This design was run with a modified .lib file in place of the original IHP SG13G2 PDK's. Gate delays, capacitances and power were changed (see the excerpt below), so these are not the results of the original IHP SG13G2. The PDK's .lef, .gds and wire RC files are unchanged.

--- src/rtl/common.sv ---
// Project-wide constants shared by the pipeline control blocks.
package common;

  localparam int unsigned CNT_W = 32;

endpackage

--- src/rtl/pipes.sv ---
// Pipeline-wide types: register index width and the hazard controller state.
package pipes;

  typedef logic [4:0] creg_addr_t;

  typedef enum logic [1:0] {
    IDLE,
    MEM_WAIT,
    MDU_WAIT
  } hazard_state_t;

endpackage

--- src/rtl/hazard_unit_if.sv ---
// Signals between the pipeline datapath and the hazard unit.
// With HAZARD_PERF_EN the perf counter can also be seeded through perf_load/perf_value.
interface hazard_unit_if;
  import common::*;
  import pipes::*;

  creg_addr_t rs1_D;
  creg_addr_t rs2_D;
  creg_addr_t rd_E;
  logic       memread_E;
  logic       redirect_E;
  logic       mdu_req_E;
  logic       mdu_done;
  logic       dmem_req_M;
  logic       dmem_ack;

  logic stall_F, stall_D, stall_E, stall_M;
  logic reset_D, reset_E, reset_M, reset_W;
  logic [CNT_W-1:0] stall_cnt;

`ifdef HAZARD_PERF_EN
  logic             perf_load;
  logic [CNT_W-1:0] perf_value;
`endif

  modport master (
    output rs1_D, rs2_D, rd_E, memread_E, redirect_E,
    output mdu_req_E, mdu_done, dmem_req_M, dmem_ack,
`ifdef HAZARD_PERF_EN
    output perf_load, perf_value,
`endif
    input  stall_F, stall_D, stall_E, stall_M,
    input  reset_D, reset_E, reset_M, reset_W,
    input  stall_cnt
  );

  modport slave (
    input  rs1_D, rs2_D, rd_E, memread_E, redirect_E,
    input  mdu_req_E, mdu_done, dmem_req_M, dmem_ack,
`ifdef HAZARD_PERF_EN
    input  perf_load, perf_value,
`endif
    output stall_F, stall_D, stall_E, stall_M,
    output reset_D, reset_E, reset_M, reset_W,
    output stall_cnt
  );

endinterface

--- src/rtl/hazard_detect.sv ---
// Load-use detector: the load in Execute writes a register that Decode reads.
module hazard_detect
  import pipes::*;
(
  input  creg_addr_t rs1_D,
  input  creg_addr_t rs2_D,
  input  creg_addr_t rd_E,
  input  logic       memread_E,
  output logic       load_use
);

  // x0 is hardwired to zero, so a load targeting it can never feed a consumer
  assign load_use = memread_E && (rd_E != '0) && ((rd_E == rs1_D) || (rd_E == rs2_D));

endmodule

--- src/rtl/hazard_unit.sv ---
// Pipeline hazard controller: memory/MDU wait FSM, redirect and load-use handling.
// Optional stall-cycle performance counter enabled by HAZARD_PERF_EN.
module hazard_unit
  import common::*;
  import pipes::*;
(
  input  logic        clk,
  input  logic        reset,
  hazard_unit_if.slave hz
);

  hazard_state_t state, state_next;
  logic load_use;
  logic mem_hold;
  logic mdu_hold;
  logic mdu_pending;

  hazard_detect u_detect (
    .rs1_D     (hz.rs1_D),
    .rs2_D     (hz.rs2_D),
    .rd_E      (hz.rd_E),
    .memread_E (hz.memread_E),
    .load_use  (load_use)
  );

  always_ff @(posedge clk or negedge reset) begin
    if (!reset) state <= IDLE;
    else        state <= state_next;
  end

  // Memory stalls freeze the whole pipe, so they outrank everything else and
  // any suppressed E-stage request is seen again once the memory acks.
  always_comb begin
    mem_hold    = 1'b0;
    mdu_pending = hz.mdu_req_E && !hz.mdu_done;
    state_next  = state;
    hz.stall_F  = 1'b0;
    hz.stall_D  = 1'b0;
    hz.stall_E  = 1'b0;
    hz.stall_M  = 1'b0;
    hz.reset_D  = 1'b0;
    hz.reset_E  = 1'b0;
    hz.reset_M  = 1'b0;
    hz.reset_W  = 1'b0;

    case (state)
      IDLE:     mem_hold = hz.dmem_req_M && !hz.dmem_ack;
      MEM_WAIT: mem_hold = !hz.dmem_ack;
      default:  mem_hold = 1'b0;
    endcase
    mdu_hold = !mem_hold && mdu_pending;

    case (state)
      IDLE: begin
        if (hz.dmem_req_M && !hz.dmem_ack) state_next = MEM_WAIT;
        else if (mdu_pending)              state_next = MDU_WAIT;
      end
      MEM_WAIT: begin
        if (hz.dmem_ack) state_next = mdu_pending ? MDU_WAIT : IDLE;
      end
      MDU_WAIT: begin
        if (!mdu_pending) state_next = IDLE;
      end
      default: state_next = IDLE;
    endcase

    if (mem_hold) begin
      hz.stall_F = 1'b1;
      hz.stall_D = 1'b1;
      hz.stall_E = 1'b1;
      hz.stall_M = 1'b1;
      hz.reset_W = 1'b1;
    end else if (mdu_hold) begin
      hz.stall_F = 1'b1;
      hz.stall_D = 1'b1;
      hz.stall_E = 1'b1;
      hz.reset_M = 1'b1;
    end else if (hz.redirect_E) begin
      hz.reset_D = 1'b1;
      hz.reset_E = 1'b1;
    end else if (load_use) begin
      hz.stall_F = 1'b1;
      hz.stall_D = 1'b1;
      hz.reset_E = 1'b1;
    end
  end

`ifdef HAZARD_PERF_EN
  logic [CNT_W-1:0] stall_cnt_q;

  // Saturating count of cycles in which fetch was held
  always_ff @(posedge clk or negedge reset) begin
    if (!reset)
      stall_cnt_q <= '0;
    else if (hz.perf_load)
      stall_cnt_q <= hz.perf_value;
    else if (hz.stall_F && (stall_cnt_q != '1))
      stall_cnt_q <= stall_cnt_q + CNT_W'(1);
  end

  assign hz.stall_cnt = stall_cnt_q;
`else
  assign hz.stall_cnt = '0;
`endif

endmodule

--- src/flat_wrapper.sv ---
// flat-port wrapper written by rule: the top's interface ports become plain ports
module hazard_unit_flat import common::*; import pipes::*;
  (clk, reset, hz_rs1_D, hz_rs2_D, hz_rd_E, hz_memread_E, hz_redirect_E, hz_mdu_req_E, hz_mdu_done, hz_dmem_req_M, hz_dmem_ack, hz_stall_F, hz_stall_D, hz_stall_E, hz_stall_M, hz_reset_D, hz_reset_E, hz_reset_M, hz_reset_W, hz_stall_cnt);
  hazard_unit_if hz_i ();
  input  logic clk;
  input  logic reset;
  input wire logic [$bits(hz_i.rs1_D)-1:0] hz_rs1_D;
  input wire logic [$bits(hz_i.rs2_D)-1:0] hz_rs2_D;
  input wire logic [$bits(hz_i.rd_E)-1:0] hz_rd_E;
  input wire logic [$bits(hz_i.memread_E)-1:0] hz_memread_E;
  input wire logic [$bits(hz_i.redirect_E)-1:0] hz_redirect_E;
  input wire logic [$bits(hz_i.mdu_req_E)-1:0] hz_mdu_req_E;
  input wire logic [$bits(hz_i.mdu_done)-1:0] hz_mdu_done;
  input wire logic [$bits(hz_i.dmem_req_M)-1:0] hz_dmem_req_M;
  input wire logic [$bits(hz_i.dmem_ack)-1:0] hz_dmem_ack;
  output wire logic [$bits(hz_i.stall_F)-1:0] hz_stall_F;
  output wire logic [$bits(hz_i.stall_D)-1:0] hz_stall_D;
  output wire logic [$bits(hz_i.stall_E)-1:0] hz_stall_E;
  output wire logic [$bits(hz_i.stall_M)-1:0] hz_stall_M;
  output wire logic [$bits(hz_i.reset_D)-1:0] hz_reset_D;
  output wire logic [$bits(hz_i.reset_E)-1:0] hz_reset_E;
  output wire logic [$bits(hz_i.reset_M)-1:0] hz_reset_M;
  output wire logic [$bits(hz_i.reset_W)-1:0] hz_reset_W;
  output wire logic [$bits(hz_i.stall_cnt)-1:0] hz_stall_cnt;
  assign hz_i.rs1_D = hz_rs1_D;
  assign hz_i.rs2_D = hz_rs2_D;
  assign hz_i.rd_E = hz_rd_E;
  assign hz_i.memread_E = hz_memread_E;
  assign hz_i.redirect_E = hz_redirect_E;
  assign hz_i.mdu_req_E = hz_mdu_req_E;
  assign hz_i.mdu_done = hz_mdu_done;
  assign hz_i.dmem_req_M = hz_dmem_req_M;
  assign hz_i.dmem_ack = hz_dmem_ack;
  assign hz_stall_F = hz_i.stall_F;
  assign hz_stall_D = hz_i.stall_D;
  assign hz_stall_E = hz_i.stall_E;
  assign hz_stall_M = hz_i.stall_M;
  assign hz_reset_D = hz_i.reset_D;
  assign hz_reset_E = hz_i.reset_E;
  assign hz_reset_M = hz_i.reset_M;
  assign hz_reset_W = hz_i.reset_W;
  assign hz_stall_cnt = hz_i.stall_cnt;
  hazard_unit u_core (.clk(clk), .reset(reset), .hz(hz_i));
endmodule
--- config.mk ---
export PLATFORM = ihp-sg13g2
export DESIGN_NAME = hazard_unit_flat
export DESIGN_NICKNAME = d
export VERILOG_FILES = /design/src/rtl/common.sv /design/src/rtl/pipes.sv /design/src/rtl/hazard_unit_if.sv /design/src/rtl/hazard_detect.sv /design/src/rtl/hazard_unit.sv /design/src/flat_wrapper.sv
export SDC_FILE = /design/constraint.sdc
export NUM_CORES = 1
export LEC_CHECK = 0
export ABC_AREA = 1
export BUFFER_PORTS_ARGS = -buffer_cell sg13g2_buf_2
export CAP_MARGIN = 10
export CORE_AREA = 18 18 81 84
export CTS_CLUSTER_SIZE = 4
export DETAILED_ROUTE_END_ITERATION = 8
export DIE_AREA = 0 0 99 102
export GPL_TIMING_DRIVEN = 0
export LIB_FILES = /design/modified/sg13g2_stdcell_typ_1p20V_25C.lib
export PLACE_DENSITY = 0.51
export SLEW_MARGIN = 25
export SYNTH_ARGS = -nofsm -noshare
export SYNTH_HDL_FRONTEND = slang
export SYNTH_SLANG_ARGS = --single-unit
--- constraint.sdc ---
create_clock -name clk -period 1.5 [get_ports clk]
set_input_delay 0.3 -clock clk [delete_from_list [all_inputs] [get_ports clk]]
set_output_delay 0.3 -clock clk [all_outputs]
set_load 0.05 [all_outputs]
--- ihp-sg13g2_excerpts/config.mk ---
# Excerpt of ihp-sg13g2/config.mk
# A value set with ?= is a default, which the design's own settings replace.
export DONT_USE_CELLS += \
sg13g2_lgcp_1 \
sg13g2_sighold \
sg13g2_slgcp_1 \
sg13g2_dfrbp_2
export IO_PLACER_V ?= Metal2
export IO_PLACER_H ?= Metal3
export MIN_ROUTING_LAYER    ?= Metal2
export MAX_ROUTING_LAYER    ?= Metal5
--- ihp-sg13g2_excerpts/tech.lef ---
# Excerpt of ihp-sg13g2/lef/sg13g2_tech.lef
LAYER Metal2
  TYPE ROUTING ;
  DIRECTION VERTICAL ;
  PITCH 0.48 ;
  WIDTH 0.20 ;
END Metal2
LAYER Metal3
  TYPE ROUTING ;
  DIRECTION HORIZONTAL ;
  PITCH 0.42 ;
  WIDTH 0.20 ;
END Metal3
LAYER Metal4
  TYPE ROUTING ;
  DIRECTION VERTICAL ;
  PITCH 0.48 ;
  WIDTH 0.20 ;
END Metal4
LAYER Metal5
  TYPE ROUTING ;
  DIRECTION HORIZONTAL ;
  PITCH 0.42 ;
  WIDTH 0.20 ;
END Metal5
# Excerpt of ihp-sg13g2/lef/sg13g2_stdcell.lef
SITE CoreSite
  CLASS CORE ;
  SIZE 0.48 BY 3.78 ;
END CoreSite
--- ihp-sg13g2_excerpts/setRC.tcl ---
# Excerpt of ihp-sg13g2/setRC.tcl
# kohm/um and pF/um, for estimates until the routed wires are extracted.
set_layer_rc -layer Metal2 -resistance 2.53519E-03 -capacitance 1.69121E-04
set_layer_rc -layer Metal3 -resistance 1.54329E-03 -capacitance 1.82832E-04
set_layer_rc -layer Metal4 -resistance 6.31424E-04 -capacitance 1.66454E-04
set_layer_rc -layer Metal5 -resistance 6.84051E-04 -capacitance 8.57431E-05
set_wire_rc -signal -resistance 2.07259E-03 -capacitance 1.73072E-04
set_wire_rc -clock -resistance 2.48603E-03 -capacitance 1.44812E-04
--- ihp-sg13g2_excerpts/modified/cells.lib ---
/* modified .lib: these are not the original PDK's values */
/* An excerpt, not the whole library; the values are the modified ones that the flow read. Cells:
   for some kinds of gate, the type with the most instances after synthesis of the first run. It
   also covers part of the worst setup path after synthesis of the first run. Some of that path's
   arcs have their delay table, with only the index points near the path's slews and loads. Of an
   arc's conditions, only those that set its delay on the path are kept. Further tables are
   examples, with their first few index points only. Other cells, attributes and tables are omitted.
   */
/* /design/modified/sg13g2_stdcell_typ_1p20V_25C.lib (modified) */
library (sg13g2_stdcell_typ_1p20V_25C) {
  delay_model : table_lookup;
  capacitive_load_unit (1,pf);
  leakage_power_unit : "1pW";
  time_unit : "1ns";
  voltage_unit : "1V";
  input_threshold_pct_fall : 50;
  input_threshold_pct_rise : 50;
  nom_voltage : 1.2;
  output_threshold_pct_fall : 50;
  output_threshold_pct_rise : 50;
  slew_lower_threshold_pct_fall : 20;
  slew_lower_threshold_pct_rise : 20;
  slew_upper_threshold_pct_fall : 80;
  slew_upper_threshold_pct_rise : 80;
  power_lut_template (POWER_7x7ds1) {
    variable_1 : input_transition_time;
    variable_2 : total_output_net_capacitance;
  }
  lu_table_template (TIMING_DELAY_7x7ds1) {
    variable_1 : input_net_transition;
    variable_2 : total_output_net_capacitance;
  }
  power_lut_template (passive_POWER_7x1ds1) {
    variable_1 : input_transition_time;
  }
  cell (sg13g2_a21oi_1) {
    area : 9.072;
    cell_leakage_power : 192.321;
    pin (Y) {
      direction : "output";
      function : "!((A1*A2)+B1)";
      timing () {
        related_pin : "B1";
        timing_sense : negative_unate;
        timing_type : combinational;
        when : "(A1 * !A2)";
        cell_fall (TIMING_DELAY_7x7ds1) {
          index_1 ("0.3294, 0.6408, 1.263");
          index_2 ("0.039, 0.0648, 0.108");
          values ( \
            "0.279263, 0.361421, 0.478973", \
            "0.381568, 0.489771, 0.636142", \
            "0.528289, 0.676936, 0.875589" \
          );
        }
      }
    }
    pin (A1) {
      direction : "input";
      capacitance : 0.00298378;
    }
    pin (A2) {
      direction : "input";
      capacitance : 0.003019;
    }
    pin (B1) {
      direction : "input";
      capacitance : 0.00284951;
    }
  }
  cell (sg13g2_buf_1) {
    area : 7.2576;
    cell_leakage_power : 125.761;
    pin (X) {
      direction : "output";
      function : "A";
      timing () {
        related_pin : "A";
        timing_sense : positive_unate;
        timing_type : combinational;
        cell_fall (TIMING_DELAY_7x7ds1) {
          index_1 ("0.174, 0.3294, 0.6408");
          index_2 ("0.039, 0.0648, 0.108");
          values ( \
            "0.254108, 0.327827, 0.450644", \
            "0.293827, 0.367628, 0.490486", \
            "0.348506, 0.422131, 0.544561" \
          );
        }
      }
      internal_power () {
        related_pin : "A";
        rise_power (POWER_7x7ds1) {
          index_1 ("0.0186, 0.0966, 0.174");
          index_2 ("0.001, 0.0234");
          values ( \
            "0.00868592, 0.00930912", \
            "0.00827344, 0.00878425", \
            "0.00833118, 0.00870591" \
          );
        }
      }
    }
    pin (A) {
      direction : "input";
      capacitance : 0.0026708;
    }
  }
  cell (sg13g2_dfrbpq_1) {
    area : 48.9888;
    cell_leakage_power : 750.459;
    pin (Q) {
      direction : "output";
      function : "IQ";
      timing () {
        related_pin : "CLK";
        timing_sense : non_unate;
        timing_type : rising_edge;
        cell_rise (TIMING_DELAY_7x7ds1) {
          index_1 ("0.0186, 0.0966");
          index_2 ("0.001, 0.0234");
          values ( \
            "0.200079, 0.283592", \
            "0.24817, 0.332419" \
          );
        }
      }
    }
    pin (CLK) {
      direction : "input";
      capacitance : 0.00315744;
      internal_power () {
        rise_power (passive_POWER_7x1ds1) {
          index_1 ("0.0186, 0.0966");
          values ( \
            "0.0128143, 0.0123662" \
          );
        }
      }
    }
    pin (D) {
      direction : "input";
      capacitance : 0.00161837;
    }
    pin (RESET_B) {
      direction : "input";
      capacitance : 0.00579879;
    }
    ff (IQ,IQN) {
      clear : "RESET_B'";
      clocked_on : "CLK";
      next_state : "D";
    }
  }
  cell (sg13g2_inv_1) {
    area : 5.4432;
    cell_leakage_power : 110.256;
    pin (Y) {
      direction : "output";
      function : "!(A)";
      timing () {
        related_pin : "A";
        timing_sense : negative_unate;
        timing_type : combinational;
        cell_rise (TIMING_DELAY_7x7ds1) {
          index_1 ("0.0186, 0.0966");
          index_2 ("0.001, 0.0234, 0.039");
          values ( \
            "0.024472, 0.101027, 0.152483", \
            "0.0474017, 0.151581, 0.205087" \
          );
        }
      }
    }
    pin (A) {
      direction : "input";
      capacitance : 0.00295347;
    }
  }
  cell (sg13g2_nand2_1) {
    area : 7.2576;
    cell_leakage_power : 144.617;
    pin (Y) {
      direction : "output";
      function : "!(A*B)";
    }
    pin (A) {
      direction : "input";
      capacitance : 0.00334768;
    }
    pin (B) {
      direction : "input";
      capacitance : 0.00345462;
    }
  }
  cell (sg13g2_nand2_2) {
    area : 10.8864;
    pin (Y) {
      direction : "output";
      function : "!(A*B)";
      timing () {
        related_pin : "A";
        timing_sense : negative_unate;
        timing_type : combinational;
        cell_fall (TIMING_DELAY_7x7ds1) {
          index_1 ("0.0186, 0.0966, 0.174");
          index_2 ("0.001, 0.0468, 0.078");
          values ( \
            "0.0435816, 0.201725, 0.306126", \
            "0.0764028, 0.266719, 0.37239", \
            "0.0949213, 0.323174, 0.435326" \
          );
        }
      }
    }
    pin (A) {
      direction : "input";
      capacitance : 0.00648628;
    }
    pin (B) {
      direction : "input";
      capacitance : 0.00662723;
    }
  }
  cell (sg13g2_nand3_1) {
    area : 9.072;
    pin (Y) {
      direction : "output";
      function : "!(A*B*C)";
      timing () {
        related_pin : "A";
        timing_sense : negative_unate;
        timing_type : combinational;
        cell_rise (TIMING_DELAY_7x7ds1) {
          index_1 ("0.0186, 0.0966");
          index_2 ("0.001, 0.0234");
          values ( \
            "0.0402212, 0.140338", \
            "0.0773919, 0.207818" \
          );
        }
      }
    }
    pin (A) {
      direction : "input";
      capacitance : 0.00334053;
    }
    pin (B) {
      direction : "input";
      capacitance : 0.00349101;
    }
    pin (C) {
      direction : "input";
      capacitance : 0.00345584;
    }
  }
  cell (sg13g2_nor2_1) {
    area : 7.2576;
    cell_leakage_power : 91.2159;
    pin (Y) {
      direction : "output";
      function : "!(A+B)";
    }
    pin (A) {
      direction : "input";
      capacitance : 0.00310149;
    }
    pin (B) {
      direction : "input";
      capacitance : 0.00297744;
    }
  }
  cell (sg13g2_nor3_2) {
    area : 16.3296;
    pin (Y) {
      direction : "output";
      function : "!(A+B+C)";
      timing () {
        related_pin : "C";
        timing_sense : negative_unate;
        timing_type : combinational;
        cell_rise (TIMING_DELAY_7x7ds1) {
          index_1 ("0.174, 0.3294");
          index_2 ("0.0468, 0.078");
          values ( \
            "0.492113, 0.708605", \
            "0.585309, 0.808369" \
          );
        }
      }
    }
    pin (A) {
      direction : "input";
      capacitance : 0.00587488;
    }
    pin (B) {
      direction : "input";
      capacitance : 0.00586684;
    }
    pin (C) {
      direction : "input";
      capacitance : 0.00568329;
    }
  }
  cell (sg13g2_o21ai_1) {
    area : 9.072;
    cell_leakage_power : 134.238;
    pin (Y) {
      direction : "output";
      function : "!((A1+A2)*B1)";
      timing () {
        related_pin : "A1";
        timing_sense : negative_unate;
        timing_type : combinational;
        cell_rise (TIMING_DELAY_7x7ds1) {
          index_1 ("0.0186, 0.0966, 0.174");
          index_2 ("0.001, 0.0234, 0.039");
          values ( \
            "0.106946, 0.357803, 0.529574", \
            "0.152557, 0.409651, 0.581875", \
            "0.182214, 0.454024, 0.626878" \
          );
        }
      }
    }
    pin (A1) {
      direction : "input";
      capacitance : 0.00337155;
    }
    pin (A2) {
      direction : "input";
      capacitance : 0.0033406;
    }
    pin (B1) {
      direction : "input";
      capacitance : 0.00320963;
    }
  }
  cell (sg13g2_or3_1) {
    area : 12.7008;
    cell_leakage_power : 170.692;
    pin (X) {
      direction : "output";
      function : "(A+B+C)";
      timing () {
        related_pin : "A";
        timing_sense : positive_unate;
        timing_type : combinational;
        cell_rise (TIMING_DELAY_7x7ds1) {
          index_1 ("0.0186, 0.0966, 0.174");
          index_2 ("0.001, 0.0234, 0.039");
          values ( \
            "0.0684298, 0.140129, 0.186461", \
            "0.111769, 0.183886, 0.230176", \
            "0.141233, 0.214508, 0.260758" \
          );
        }
      }
    }
    pin (A) {
      direction : "input";
      capacitance : 0.00223104;
    }
    pin (B) {
      direction : "input";
      capacitance : 0.00217376;
    }
    pin (C) {
      direction : "input";
      capacitance : 0.00206665;
    }
  }
  cell (sg13g2_tielo) {
    area : 7.2576;
    cell_leakage_power : 79.2518;
    pin (L_LO) {
      direction : "output";
      function : "0";
    }
  }
  cell (sg13g2_xnor2_1) {
    area : 14.5152;
    cell_leakage_power : 260.988;
    pin (Y) {
      direction : "output";
      function : "!(A^B)";
      timing () {
        related_pin : "A";
        timing_sense : non_unate;
        timing_type : combinational;
        cell_rise (TIMING_DELAY_7x7ds1) {
          index_1 ("0.0186, 0.0966, 0.174");
          index_2 ("0.001, 0.0234");
          values ( \
            "0.0652753, 0.223698", \
            "0.0983254, 0.2623", \
            "0.118857, 0.29564" \
          );
        }
      }
      internal_power () {
        related_pin : "B";
        rise_power (POWER_7x7ds1) {
          index_1 ("0.0186, 0.0966, 0.174");
          index_2 ("0.001, 0.0234");
          values ( \
            "0.00875013, 0.00871376", \
            "0.00837922, 0.00855263", \
            "0.00838536, 0.00856797" \
          );
        }
      }
    }
    pin (A) {
      direction : "input";
      capacitance : 0.00455365;
    }
    pin (B) {
      direction : "input";
      capacitance : 0.00412153;
    }
  }
}
# results with the modified .lib
The excerpt's cells in the synthesized netlist of the first run

Instances and area:

| cell                         | count | area (um^2) |
|---|---|---|
| buf_1                        | 34    | 246.8 |
| xnor2_1                      | 8     | 116.1 |
| inv_1                        | 8     | 43.5 |
| nand2_1                      | 6     | 43.5 |
| a21oi_1                      | 5     | 45.4 |
| nand3_1                      | 3     | 27.2 |
| nor2_1                       | 3     | 21.8 |
| dfrbpq_1                     | 2     | 98.0 |
| or3_1                        | 2     | 25.4 |
| nor3_2                       | 1     | 16.3 |
| nand2_2                      | 1     | 10.9 |
| o21ai_1                      | 1     | 9.1 |
| tielo                        | 1     | 7.3 |
| types not in the excerpt (5) | 7     | 81.6 |
| total                        | 82    | 792.9 |

Worst setup path after synthesis of the first run, arc by arc

No wires, ideal clock.

Kind: in2out
Input arrival: 0.3000 ns

Arc by arc:

| cell    | timing arc | edges      | input slew (ns) | load capacitance (pF) | cell delay (ns) |
|---|---|---|---|---|---|
| nor2b_2 | B_N->Y     | fall->fall | 0.0000          | 0.0063                | 0.1070 |
| nand3_1 | A->Y       | fall->rise | 0.0428          | 0.0100                | 0.0957 |
| nand2_2 | A->Y       | rise->fall | 0.0999          | 0.0666                | 0.3364 |
| nor3_2  | C->Y       | fall->rise | 0.3258          | 0.0529                | 0.6269 |
| a21oi_1 | B1->Y      | rise->fall | 0.6078          | 0.0526                | 0.4265 |
| buf_1   | A->X       | fall->fall | 0.3334          | 0.0500                | 0.3260 |

Arrival time: 2.2185 ns
Data required time: 1.2000 ns
Slack: -1.0185 ns

# results with the modified .lib
==> results of run 1 <==
-- logic make-up (layout without fill, tap and decap cells) --
| family | count (synthesis) | in the layout |
|---|---|---|
| buf+inv | 43 | 93 |
| simple gates | 20 | 20 |
| flops | 2 | 2 |
| xor+xnor | 10 | 10 |
| other cells | 1 | 32 |
| compound gates | 6 | 6 |
-- power by group through the flow --
| stage | Clock (mW) | Sequential [mW] | Combinational (mW) |
|---|---|---|---|
| after CTS | 0.0800 | 0.0980 | 0.367 |
| after global placement | 0 | 0.0965 | 0.272 |
| after detailed placement | 0 | 0.0965 | 0.273 |
| after floorplan | 0 | 0.0956 | 0.210 |
| after global routing | 0.0887 | 0.0990 | 0.393 |
| final | 0.0804 | 0.0984 | 0.372 |
-- synth_stat cells --
cell type,count,area share
sg13g2_nor2b_2,2,0.032
sg13g2_tielo,1,0.0092
sg13g2_nor3_2,1,0.021
sg13g2_inv_2,1,0.0092
sg13g2_nand2_1,6,0.055
sg13g2_nor3_1,1,0.011
sg13g2_o21ai_1,1,0.011
sg13g2_xor2_1,2,0.037
sg13g2_a21oi_1,5,0.057
sg13g2_nand2_2,1,0.014
sg13g2_xnor2_1,8,0.15
sg13g2_inv_1,8,0.055
sg13g2_dfrbpq_1,2,0.12
sg13g2_buf_1,34,0.31
sg13g2_nor2_2,1,0.014
sg13g2_nand3_1,3,0.034
sg13g2_nor2_1,3,0.027
sg13g2_or3_1,2,0.032
-- metal layers --
metal   part of all wire  routed length, um  GRT usage  vias to the layer above
Metal1                 -                  -          -                      348
Metal5                 0                  0          0                        -
Metal3              0.39               1180     0.0565                        8
Metal4             0.018                 55    0.00376                        0
Metal2              0.59               1760      0.115                      245
-- layout make-up --
type | count | area share
timing repair buffer | 47 | 0.336
multi-input combinational | 36 | 0.246
sequential | 2 | 0.0623
buffer | 34 | 0.162
inverter | 9 | 0.0345
clock buffer | 3 | 0.0167
tie | 32 | 0.142
-- through the flow --
| stage | area [um2] | total power [mW] | hold WS (ns) | setup slack, ns | std cells |
|---|---|---|---|---|---|
| detailed placement | 1320 | 0.369 | 0.494 | -0.313 | 143 |
| finish | 1630 | 0.551 | 0.352 | -0.201 | 163 |
| CTS | 1660 | 0.545 | 0.350 | -0.130 | 167 |
| global route | 1630 | 0.581 | 0.337 | -0.281 | 163 |
| global placement | 1320 | 0.368 | 0.494 | -0.296 | 143 |
| floorplan | 1050 | 0.306 | 0.424 | -0.801 | 113 |
-- cell usage in the layout (no fill, tap or decap), types with 3 or more instances in the layout --
cell	n
sg13g2_nand2_1	6
sg13g2_buf_2	27
sg13g2_inv_1	7
sg13g2_a21oi_1	3
sg13g2_buf_1	48
sg13g2_buf_8	6
sg13g2_xnor2_1	8
sg13g2_nand3_1	3
sg13g2_nor2_1	3
sg13g2_tielo	32
-- final timing paths --
| check | from | end | slack (ns) | cells after the start |
|---|---|---|---|---|
| min reg2reg | u_core.state[1]$_DFFE_PN0P_ | u_core.state[1]$_DFFE_PN0P_ | 0.53 | 3 |
| max reg2reg | u_core.state[1]$_DFFE_PN0P_ | u_core.state[0]$_DFFE_PN0P_ | -0.07 | 12 |
| max in group asynchronous | reset | u_core.state[1]$_DFFE_PN0P_ | 1.12 | 1 |
| min | reset | u_core.state[0]$_DFFE_PN0P_ | 0.35 | 1 |
| min in group clk | u_core.state[1]$_DFFE_PN0P_ | u_core.state[1]$_DFFE_PN0P_ | 0.53 | 3 |
| max | hz_dmem_req_M | hz_stall_F | -0.20 | 8 |
-- timing repair --
action / in CTS / in global routing
setup buffers: 23 / 1
cloned: 0 / 0
setup endpoints to repair: 8 / 10
resized for setup: 20 / 0
pin swaps: 6 / 7
==> results.txt, run 1 <==
----------------------------------------------------
[Outcome]
  Status ... finished, violations left
  Violated checks ... setup timing

[Power]
  Cell area power density ... between 300 and 400 nW/um2
  Logic gate share of total power ... 0.675
  Leakage dissipation ... roughly 210 nW
  Switching part of the total power ... 0.394
  Seq pwr share ... 0.179
  P_sw ... roughly 0.22 mW
  Clock Power Share ... 0.146
  Internal power ... ~0.33 mW
  Largest voltage drop on the vdd net ... ~0.00071 V

[Timing]
  Setup repair after global routing missed its margin ... yes
  Tightest slew margin relative to the limit ... 0.917
  Post-route fraction of the period consumed by the critical path ... 1.13
  Minimum setup slack in the final design ... -0.201 ns
  Sum Neg Setup Slack ... -1.21 ns
  Clock period minus worst slack ... between 1.5 and 2 ns
  Number of pins with negative max-slew slack in the final report ... 0
  Maximum operating frequency ... about 590 MHz
  Final hold vios ... 0
  Measured slew at the worst slew-check pin ... ~0.21 ns
  Setup Skew ... approximately 0.0032 ns
  Number of max-fanout violations in the final report ... 0
  Final setup violation count ... 9

[Routing]
  Post-DR wirelength/cell ... roughly 18 um
  Number of iterations in the first detailed-routing pass ... 3
  Antenna viol nets, final ... 0
  Starting DRT DRC Count ... 19
  Post-detailed-route DRC marker count ... 0
  Total routed wirelength ... about 3000 um
  Detailed-route vias per instance ... between 3 and 4
  Routed vias ... 601

[Placement]
  Number of buffer cells added on primary ports ... 30
  Placed wire-length estimate ... 2420 um
  GP Congestion ... approximately 0.53

[CTS]
  Clock tree from TritonCTS ... built
  Insertion delay to the later sink of the worst-skew pair ... roughly 0.17 ns
  CTS root buf ... sg13g2_buf_2
  Clock transition time at the flip-flop clock pins of the worst setup and hold paths ... roughly 0.030 ns
  TritonCTS Sinks ... 2
  Maximum count of clock buffers along a single path ... 2
  Count of hold buffers inserted by post-cts repair ... 0
  Htree depth ... 1
  Num CTS Buffers ... 3

[Worst setup path]
  Slowest stage delay, CP ... approximately 0.22 ns
  Critical path capture point type ... output port
  Critical path's most frequent cell ... sg13g2_buf_16
  Family with the most delay on the worst path ... simple AND/OR/NAND/NOR gates
  Critical-path top delay cell ... sg13g2_nand3_1
  Crit path cell chain ... buf_16 > nor2b_2 > nand3_1 > nand2_2 > nor2_2 > a21oi_2 > buf_8 > buf_16
  Worst Setup Start Kind ... primary input
  Kind of critical path ... primary input to output port
  Critical path data required time ... approximately 1.2 ns
  Max FO, Critical Path ... 3
  Worst endpoint data arrival time ... between 1 and 1.5 ns
  Buffers and inverters on the worst path ... 3

[Finish]
  Largest registers in the final layout ... u_core.state (2)
  Reg with most FFs ... u_core.state
  Fraction of final layout cells with drive strength greater than 1 ... 0.288
  Multi-input gate area ... 401 um2
  Final core area utilization ... 0.407
  Footprint of the flip-flops and latches ... about 100 um2
  Area growth syn-to-layout ... 106%
  ANT cells ... 0
  Max reg flops ... 2
  Layout fillers ... between 200 and 300
  Number of nets at the end of the flow ... between 150 and 200

[Synth]
  Share of the synthesized area in compound gates (AO/OA/AOI/OAI) ... 0.0686
  Number of storage elements in the synthesis netlist ... 2
  Share of the yosys chip area belonging to registers ... 0.124
  Post-synthesis simple-gate area fraction ... 0.240
  Combinational family with the most area after synthesis ... buffers and inverters
  Mean cell area of the mapped netlist ... 9.67 um2
  Number of different library cells in the post-synthesis netlist ... 18
  Netlist area before placement ... a little under 800 um2
  Mux contribution to synthesized area ... 0
  Synthesis warning total ... 1
  XOR/XNOR Fraction of Synth Area ... 0.183
  Cells after Synth ... slightly above 80

[Floorplan]
  Area of the die ... between 10000 and 15000 um2
  Number of placed I/O pins ... 63
  Row count ... 17
  Placeable core region ... around 4000 um2
  Initial Utilization ... 0.198
  Y dimension of the die ... just over 100 um
  Chip width ... ~99 um
  Tap cell instance count ... 0

[GRT]
  Total overflow reported by the global router ... 0
  Total global-route track usage ... 0.0421
  Number of global-route vias before repair ... 656
  Wire length of the first global-routing pass ... around 4600 um
  Pin count of the biggest net entering global routing ... 5
  Number of antenna violations at the first check in global routing ... 0

[Min path]
  Tightest Hold Check Type ... primary input to async pin

[Flow run]
  Max-cap violations ... 0

----------------------------------------------------
Note: power is estimated with default switching activity, not from simulation.
==> inputs of run 2 (changes only) <==
BUFFER_PORTS_ARGS = unset   (was -buffer_cell sg13g2_buf_2)
DONT_BUFFER_PORTS = 1   (was unset)
PLACE_DENSITY = 0.32   (was 0.51)
# results with the modified .lib
==> run 2 against run 1 <==
The flow still finishes with violations (setup timing). Fmax down 33%. Hold slack worse by 0.11 ns. Count of clock-buffer cells in the layout unchanged. First-iteration DRC count up 11%. Via count down 23%. Total power down 23%.
==> results.txt, run 2 (same netlist as run 1, synthesis figures left out) <==
----------------------------------------------------
[Outcome]
  Status ... finished, violations left
  Violated checks ... setup timing

[CTS]
  Htree depth ... 1 (unchanged)
  Num CTS Buffers ... 3 (unchanged)
  Maximum count of clock buffers along a single path ... 2 (unchanged)
  Clock tree from TritonCTS ... built
  Insertion delay to the later sink of the worst-skew pair ... 0.17 ns (about the same)
  TritonCTS Sinks ... 2 (unchanged)
  CTS root buf ... sg13g2_buf_2
  Count of hold buffers inserted by post-cts repair ... 0 (unchanged)
  Clock transition time at the flip-flop clock pins of the worst setup and hold paths ... 0.03 ns (about the same)

[Floorplan]
  Placeable core region ... 4010 um2 (unchanged)
  Area of the die ... 10100 um2 (unchanged)
  Y dimension of the die ... 102 um (unchanged)
  Tap cell instance count ... 0 (unchanged)
  Chip width ... 99 um (unchanged)
  Row count ... 17 (unchanged)
  Number of placed I/O pins ... 63 (unchanged)
  Initial Utilization ... 0.198 (unchanged)

[Timing]
  Maximum operating frequency ... 391 MHz (-33%)
  Tightest slew margin relative to the limit ... 0.697 (-0.220)
  Measured slew at the worst slew-check pin ... 0.759 ns (+0.551 ns)
  Minimum setup slack in the final design ... -1.06 ns (-0.856 ns)
  Number of max-fanout violations in the final report ... 0 (unchanged)
  Final hold vios ... 0 (unchanged)
  Final setup violation count ... 9 (unchanged)
  Setup Skew ... 0.00000691 ns (-0.00321 ns)
  Post-route fraction of the period consumed by the critical path ... 1.70 (+0.571)
  Clock period minus worst slack ... 2.56 ns (+0.856 ns)
  Setup repair after global routing missed its margin ... yes
  Number of pins with negative max-slew slack in the final report ... 0 (unchanged)
  Fin Hold WS ... 0.246 ns (-0.106 ns)

[Worst setup path]
  Critical path capture point type ... output port
  Worst Setup Start Kind ... flip-flop
  Max FO, Critical Path ... 5 (+2)
  Kind of critical path ... flip-flop to output port
  Internal reg-to-reg setup slack ... -0.36 ns (-0.29 ns)
  Worst endpoint data arrival time ... 2.26 ns (+0.86 ns)
  Critical path data required time ... 1.20 ns (about the same)

[Routing]
  Post-DR wirelength/cell ... 19.5 um (+6.3%)
  Antenna viol nets, final ... 0 (unchanged)
  Number of iterations in the first detailed-routing pass ... 2 (-1)
  Total routed wirelength ... 2520 um (-16%)
  Detailed-route vias per instance ... 3.57 (-3.1%)
  Routed vias ... 461 (-23%)
  Post-detailed-route DRC marker count ... 0 (unchanged)
  Starting DRT DRC Count ... 21 (+2)

[Placement]
  Placed wire-length estimate ... 2170 um (-10%)
  Pre-CTS setup slack ... -0.948 ns (-0.635 ns)
  Number of placed cells counting well taps ... 113 (-21%)
  GP Congestion ... 0.535 (+1.4%)
  Number of buffer cells added on primary ports ... 0 (-100%)
  Placed Instance Area ... 1050 um2 (-21%)

[GRT]
  Number of global-route vias before repair ... 548 (-16%)
  Number of antenna violations at the first check in global routing ... 0 (unchanged)
  Wire length of the first global-routing pass ... 3770 um (-18%)
  Total global-route track usage ... 0.0356 (-0.00657)
  Pin count of the biggest net entering global routing ... 6 (+1)
  Total overflow reported by the global router ... 0 (unchanged)

[Finish]
  Non-filler instance count after layout ... 129 (-21%)
  Number of nets at the end of the flow ... 154 (-18%)
  ANT cells ... 0 (unchanged)
  Footprint of the flip-flops and latches ... 102 um2 (unchanged)
  Multi-input gate area ... 401 um2 (unchanged)
  Commonest cells after routing, fill and taps aside ... sg13g2_buf_1 (46), sg13g2_tielo (32), sg13g2_xnor2_1 (8)
  Fraction of final layout cells with drive strength greater than 1 ... 0.124 (-0.164)
  Most common cell after layout, fill and taps aside ... sg13g2_buf_1
  Post-layout instance area ... 1180 um2 (-28%)
  Layout fillers ... 295 (+9.7%)
  Max reg flops ... 2 (unchanged)
  Reg with most FFs ... u_core.state
  Largest registers in the final layout ... u_core.state (2)
  Area growth syn-to-layout ... 49.0%

[Flow run]
  Max-cap violations ... 0 (unchanged)

[Power]
  Cell area power density ... 357 nW/um2 (+5.8%)
  Largest voltage drop on the vdd net ... 0.000597 V (-16%)
  Leakage dissipation ... 243 nW (+13%)

[Min path]
  Tightest Hold Check Type ... primary input to async pin

----------------------------------------------------
==> run 2: cell types whose count changed in the layout (fill, tap and decap cells not counted) <==
cell,delta
sg13g2_buf_1,-2
sg13g2_buf_16,-2
sg13g2_buf_2,-24
sg13g2_buf_4,-1
sg13g2_buf_8,-5
sg13g2_inv_1,-1
sg13g2_inv_4,+1
==> run 2: per-stage QoR <==
stage / total power, mW / util / setup TNS [ns]
floorplan: 0.306 / - / -2.44
global placement: 0.317 / 0.262 / -3.36
detailed placement: 0.317 / 0.262 / -3.29
CTS: 0.424 / 0.308 / -5.41
global route: 0.444 / 0.295 / -5.67
finish: 0.422 / 0.295 / -4.44
==> run 2: what timing repair did <==
item | 4_1_cts | 5_1_grt
pin swaps | 4 | 4
gates resized for setup | 4 | 1
setup endpoints to repair | 7 | 9
setup buffers | 21 | 1
==> run 2: final cells by class <==
class,instances,area share
Buffer,34,0.223
Clock buffer,3,0.0230
Inverter,9,0.0522
Multi-Input combinational cell,36,0.339
Sequential cell,2,0.0860
Tie cell,32,0.197
Timing Repair Buffer,13,0.0799
==> run 2: worst paths after layout <==
check	start	to	cells past startpoint
hold reg to reg	u_core.state[1]$_DFFE_PN0P_	u_core.state[0]$_DFFE_PN0P_	3
max in group asynchronous	reset	u_core.state[0]$_DFFE_PN0P_	0
hold / removal	reset	u_core.state[1]$_DFFE_PN0P_	0
setup / recovery	u_core.state[1]$_DFFE_PN0P_	hz_stall_F	7
min in group clk	hz_dmem_ack	u_core.state[0]$_DFFE_PN0P_	3
setup reg to reg	u_core.state[1]$_DFFE_PN0P_	u_core.state[1]$_DFFE_PN0P_	14
==> run 2: critical path, stage by stage (launching register included) <==
cell             delay (ns)
sg13g2_dfrbpq_2        0.25
sg13g2_inv_4           0.04
sg13g2_nand3_1         0.07
sg13g2_buf_1           0.13
sg13g2_nand2_2         0.34
sg13g2_nor3_2          0.68
sg13g2_a21oi_2         0.34
sg13g2_buf_8           0.21
==> run 2: power breakdown <==
group          total (mW)  switching, mW  internal, mW
Clock              0.0798         0.0208        0.0588
Sequential         0.0990        0.00405        0.0949
Combinational       0.243          0.169        0.0743
==> run 2: layer usage <==
layer / wire (um) / vias up / share of wire / GRT usage
Metal1: - / 279 / - / -
Metal2: 1330 / 174 / 0.53 / 0.0893
Metal3: 1110 / 8 / 0.44 / 0.0528
Metal4: 71 / 0 / 0.028 / 0.00423
Metal5: 0 / - / 0 / 0
==> inputs of run 3 (changes only) <==
ABC_AREA = unset   (was 1)
PLACE_DENSITY = 0.31   (was 0.32)
# results with the modified .lib
==> run 3 against run 2 <==
The flow still finishes with violations (setup timing). Area after synthesis is 7.1% lower. Sequential share of layout area increased by 1.1 points. Clock power hardly changed. Hold slack barely moved. Sequential cell count unchanged. Global-route usage fell by 0.55 points. Combinational power decreased by 20%. Sequential power decreased by 7.7%. Critical path depth down 2. Wire length fell by 12%. Largest cell class unchanged. Utilization down 3.3 points.
==> results.txt, run 3 <==
----------------------------------------------------
[Timing]
  Tightest slew margin relative to the limit ... 0.624 (-0.0731)
  Fin Hold WS ... 0.246 ns (-0.000120 ns)
  Setup repair after global routing missed its margin ... yes
  Measured slew at the worst slew-check pin ... 0.943 ns (+0.183 ns)
  Final hold vios ... 0 (unchanged)
  Minimum setup slack in the final design ... -0.718 ns (+0.339 ns)
  Number of max-fanout violations in the final report ... 0 (unchanged)
  Number of pins with negative max-slew slack in the final report ... 0 (unchanged)
  Maximum operating frequency ... 451 MHz (+15%)
  Setup Skew ... 0.00185 ns (+0.00184 ns)
  Final setup violation count ... 4 (-5)
  Clock period minus worst slack ... 2.22 ns (-0.339 ns)
  Post-route fraction of the period consumed by the critical path ... 1.48 (-0.226)

[Finish]
  Area growth syn-to-layout ... 42.1%
  Largest registers in the final layout ... u_core.state (2)
  Most common cell after layout, fill and taps aside ... sg13g2_buf_1
  Multi-input gate area ... 383 um2 (-4.5%)
  Non-filler instance count after layout ... 109 (-16%)
  Commonest cells after routing, fill and taps aside ... sg13g2_buf_1 (35), sg13g2_tielo (32), sg13g2_xor2_1 (10)
  Fraction of final layout cells with drive strength greater than 1 ... 0.128 (+0.00441)
  Max reg flops ... 2 (unchanged)
  Reg with most FFs ... u_core.state
  ANT cells ... 0 (unchanged)
  Layout fillers ... 291 (-1.4%)
  Footprint of the flip-flops and latches ... 102 um2 (unchanged)
  Number of nets at the end of the flow ... 134 (-13%)

[Synth]
  Share of the yosys chip area belonging to registers ... 0.133 (+0.00944)
  Area share of the largest cell type after synthesis ... 0.335 (+0.0238)
  Synthesis warning total ... 1 (unchanged)
  Number of different library cells in the post-synthesis netlist ... 16 (-2)
  Netlist area before placement ... 737 um2 (-7.1%)
  Most used standard cells in the synthesized netlist ... sg13g2_buf_1 (34), sg13g2_xor2_1 (10), sg13g2_o21ai_1 (4)
  Most common cell in the synthesized netlist ... sg13g2_buf_1
  Leading post-synthesis cells by cell area ... sg13g2_buf_1 (33%), sg13g2_xor2_1 (20%), sg13g2_dfrbpq_1 (13%), sg13g2_o21ai_1 (4.9%), sg13g2_nor3_2 (4.4%)
  Mean cell area of the mapped netlist ... 10.2 um2 (+5.8%)
  Synth area leader ... sg13g2_buf_1
  Synth Flop Type ... sg13g2_dfrbpq_1
  Cells after Synth ... 72 (-12%)
  Number of storage elements in the synthesis netlist ... 2 (unchanged)

[GRT]
  Total global-route track usage ... 0.0300 (-0.00553)
  Wire length of the first global-routing pass ... 3180 um (-16%)
  Pin count of the biggest net entering global routing ... 4 (-2)
  Number of global-route vias before repair ... 452 (-18%)
  Number of antenna violations at the first check in global routing ... 0 (unchanged)
  Total overflow reported by the global router ... 0 (unchanged)

[Routing]
  Antenna viol nets, final ... 0 (unchanged)
  Metal4 Wirelength ... 0 um (-100%)
  Starting DRT DRC Count ... 3 (-86%)
  Detailed-route vias per instance ... 3.48 (-2.7%)
  Total routed wirelength ... 2220 um (-12%)
  Post-detailed-route DRC marker count ... 0 (unchanged)
  Routed vias ... 379 (-18%)
  Number of iterations in the first detailed-routing pass ... 2 (unchanged)
  Metal3 routed WL ... 942 um (-15%)
  Post-DR wirelength/cell ... 20.3 um (+4.2%)
  Post-route Metal2 wirelength ... 1270 um (-4.4%)

[CTS]
  Maximum count of clock buffers along a single path ... 2 (unchanged)
  TritonCTS Sinks ... 2 (unchanged)
  Count of hold buffers inserted by post-cts repair ... 0 (unchanged)
  Htree depth ... 1 (unchanged)
  CTS root buf ... sg13g2_buf_2
  Clock transition time at the flip-flop clock pins of the worst setup and hold paths ... 0.03 ns (about the same)
  Insertion delay to the later sink of the worst-skew pair ... 0.17 ns (about the same)
  Num CTS Buffers ... 3 (unchanged)
  Clock tree from TritonCTS ... built

[Worst setup path]
  Kind of critical path ... primary input to output port
  Slowest stage delay, CP ... 0.79 ns (+0.11 ns)
  Critical-path top delay cell ... sg13g2_o21ai_1
  Family with the most delay on the worst path ... compound AO/OA/AOI/OAI gates
  Buffers and inverters on the worst path ... 1 (-2)
  Critical path data required time ... 1.20 ns (about the same)
  Worst Setup Start Kind ... primary input
  Max FO, Critical Path ... 3 (-2)
  Worst endpoint data arrival time ... 1.92 ns (-0.34 ns)
  Critical path capture point type ... output port
  Crit path cell chain ... xor2_1 > nor3_2 > a22oi_1 > o21ai_1 > buf_2

[Placement]
  GP Congestion ... 0.528 (-1.3%)
  Pre-CTS setup slack ... -0.734 ns (+0.213 ns)
  Number of placed cells counting well taps ... 103 (-8.8%)
  Number of buffer cells added on primary ports ... 0 (unchanged)
  Placed wire-length estimate ... 2060 um (-4.7%)

[Outcome]
  Status ... finished, violations left
  Violated checks ... setup timing

[Floorplan]
  Number of placed I/O pins ... 63 (unchanged)
  Chip width ... 99 um (unchanged)
  Row count ... 17 (unchanged)
  Area of the die ... 10100 um2 (unchanged)
  Tap cell instance count ... 0 (unchanged)
  Placeable core region ... 4010 um2 (unchanged)
  Y dimension of the die ... 102 um (unchanged)
  Initial Utilization ... 0.184 (-0.0140)

[Power]
  Largest voltage drop on the vdd net ... 0.000585 V (-2.0%)
  Cell area power density ... 348 nW/um2 (-2.6%)
  Leakage dissipation ... 256 nW (+5.2%)

[Min path]
  Tightest Hold Check Type ... primary input to async pin

[Flow run]
  Max-cap violations ... 0 (unchanged)

----------------------------------------------------
run 3: cell types whose count changed in the layout (fill, tap and decap cells not counted), moves of 5 or more:
cell | previous run | this run
sg13g2_inv_1 | 6 | 1
sg13g2_nand2_1 | 6 | 1
sg13g2_xnor2_1 | 8 | 0
sg13g2_xor2_1 | 2 | 10
sg13g2_buf_1 | 46 | 35
run 3: worst reg2reg max path, delay by kind of cell (launching register included):
| kind | cells | stage delay, ns |
|---|---|---|
| and+or+nand+nor | 2 | 0.29 |
| DFF | 1 | 0.25 |
| AOI/OAI and AO/OA | 1 | 0.08 |
run 3: path summary, 6_finish.rpt:
| check | startpoint | to | slack [ns] | cells after the start |
|---|---|---|---|---|
| min reg2reg | u_core.state[1]$_DFFE_PN0P_ | u_core.state[0]$_DFFE_PN0P_ | 0.48 | 2 |
| min in group clk | hz_dmem_ack | u_core.state[0]$_DFFE_PN0P_ | 0.31 | 2 |
| min | reset | u_core.state[1]$_DFFE_PN0P_ | 0.25 | 0 |
| max | hz_rd_E[3] | hz_stall_F | -0.72 | 5 |
| max reg2reg | u_core.state[1]$_DFFE_PN0P_ | u_core.state[1]$_DFFE_PN0P_ | 0.74 | 3 |
| max in group asynchronous | reset | u_core.state[0]$_DFFE_PN0P_ | 1.23 | 0 |
run 3: layer usage:
metal | vias to the layer above | part of all wire | global-route usage
Metal1 | 235 | - | -
Metal2 | 144 | 0.57 | 0.0757
Metal3 | 0 | 0.42 | 0.0472
Metal4 | 0 | 0 | 0
Metal5 | - | 0 | 0
run 3: area by class of cell:
type,count,area share
clock buffers,3,0.0260
multi-input cells,33,0.366
flip-flops and latches,2,0.0971
tie cells,32,0.222
inverters,2,0.0156
repair buffers,3,0.0208
plain buffers,34,0.253
run 3: metrics by stage:
step | cell area (um2) | power, mW | utilization | TNS, ns
CTS | 1030 | 0.360 | 0.257 | -1.53
global route | 1050 | 0.383 | 0.261 | -1.80
floorplan | 973 | 0.264 | - | -1.00
detailed placement | 973 | 0.271 | 0.243 | -1.56
finish | 1050 | 0.364 | 0.261 | -1.49
global placement | 973 | 0.272 | 0.243 | -1.56
run 3: logic make-up (layout without fill, tap and decap cells):
| kind of cell | after synthesis | after routing | synth area share |
|---|---|---|---|
| flops | 2 | 2 | 0.133 |
| compound gates | 6 | 6 | 0.0837 |
| buf+inv | 36 | 42 | 0.350 |
| other cells | 1 | 32 | 0.00985 |
| xor+xnor | 10 | 10 | 0.197 |
| simple gates | 17 | 17 | 0.227 |
run 3: power breakdown:
part	internal (mW)	total (mW)	switching [mW]
logic	0.0559	0.194	0.138
registers	0.0897	0.0914	0.00170
clock network	0.0588	0.0795	0.0205
run 3: what timing repair did:
item	CTS	global route
pin swaps	1	3
gates resized for setup	6	1
endpoints found under the setup margin	5	5
setup buffers	1	2
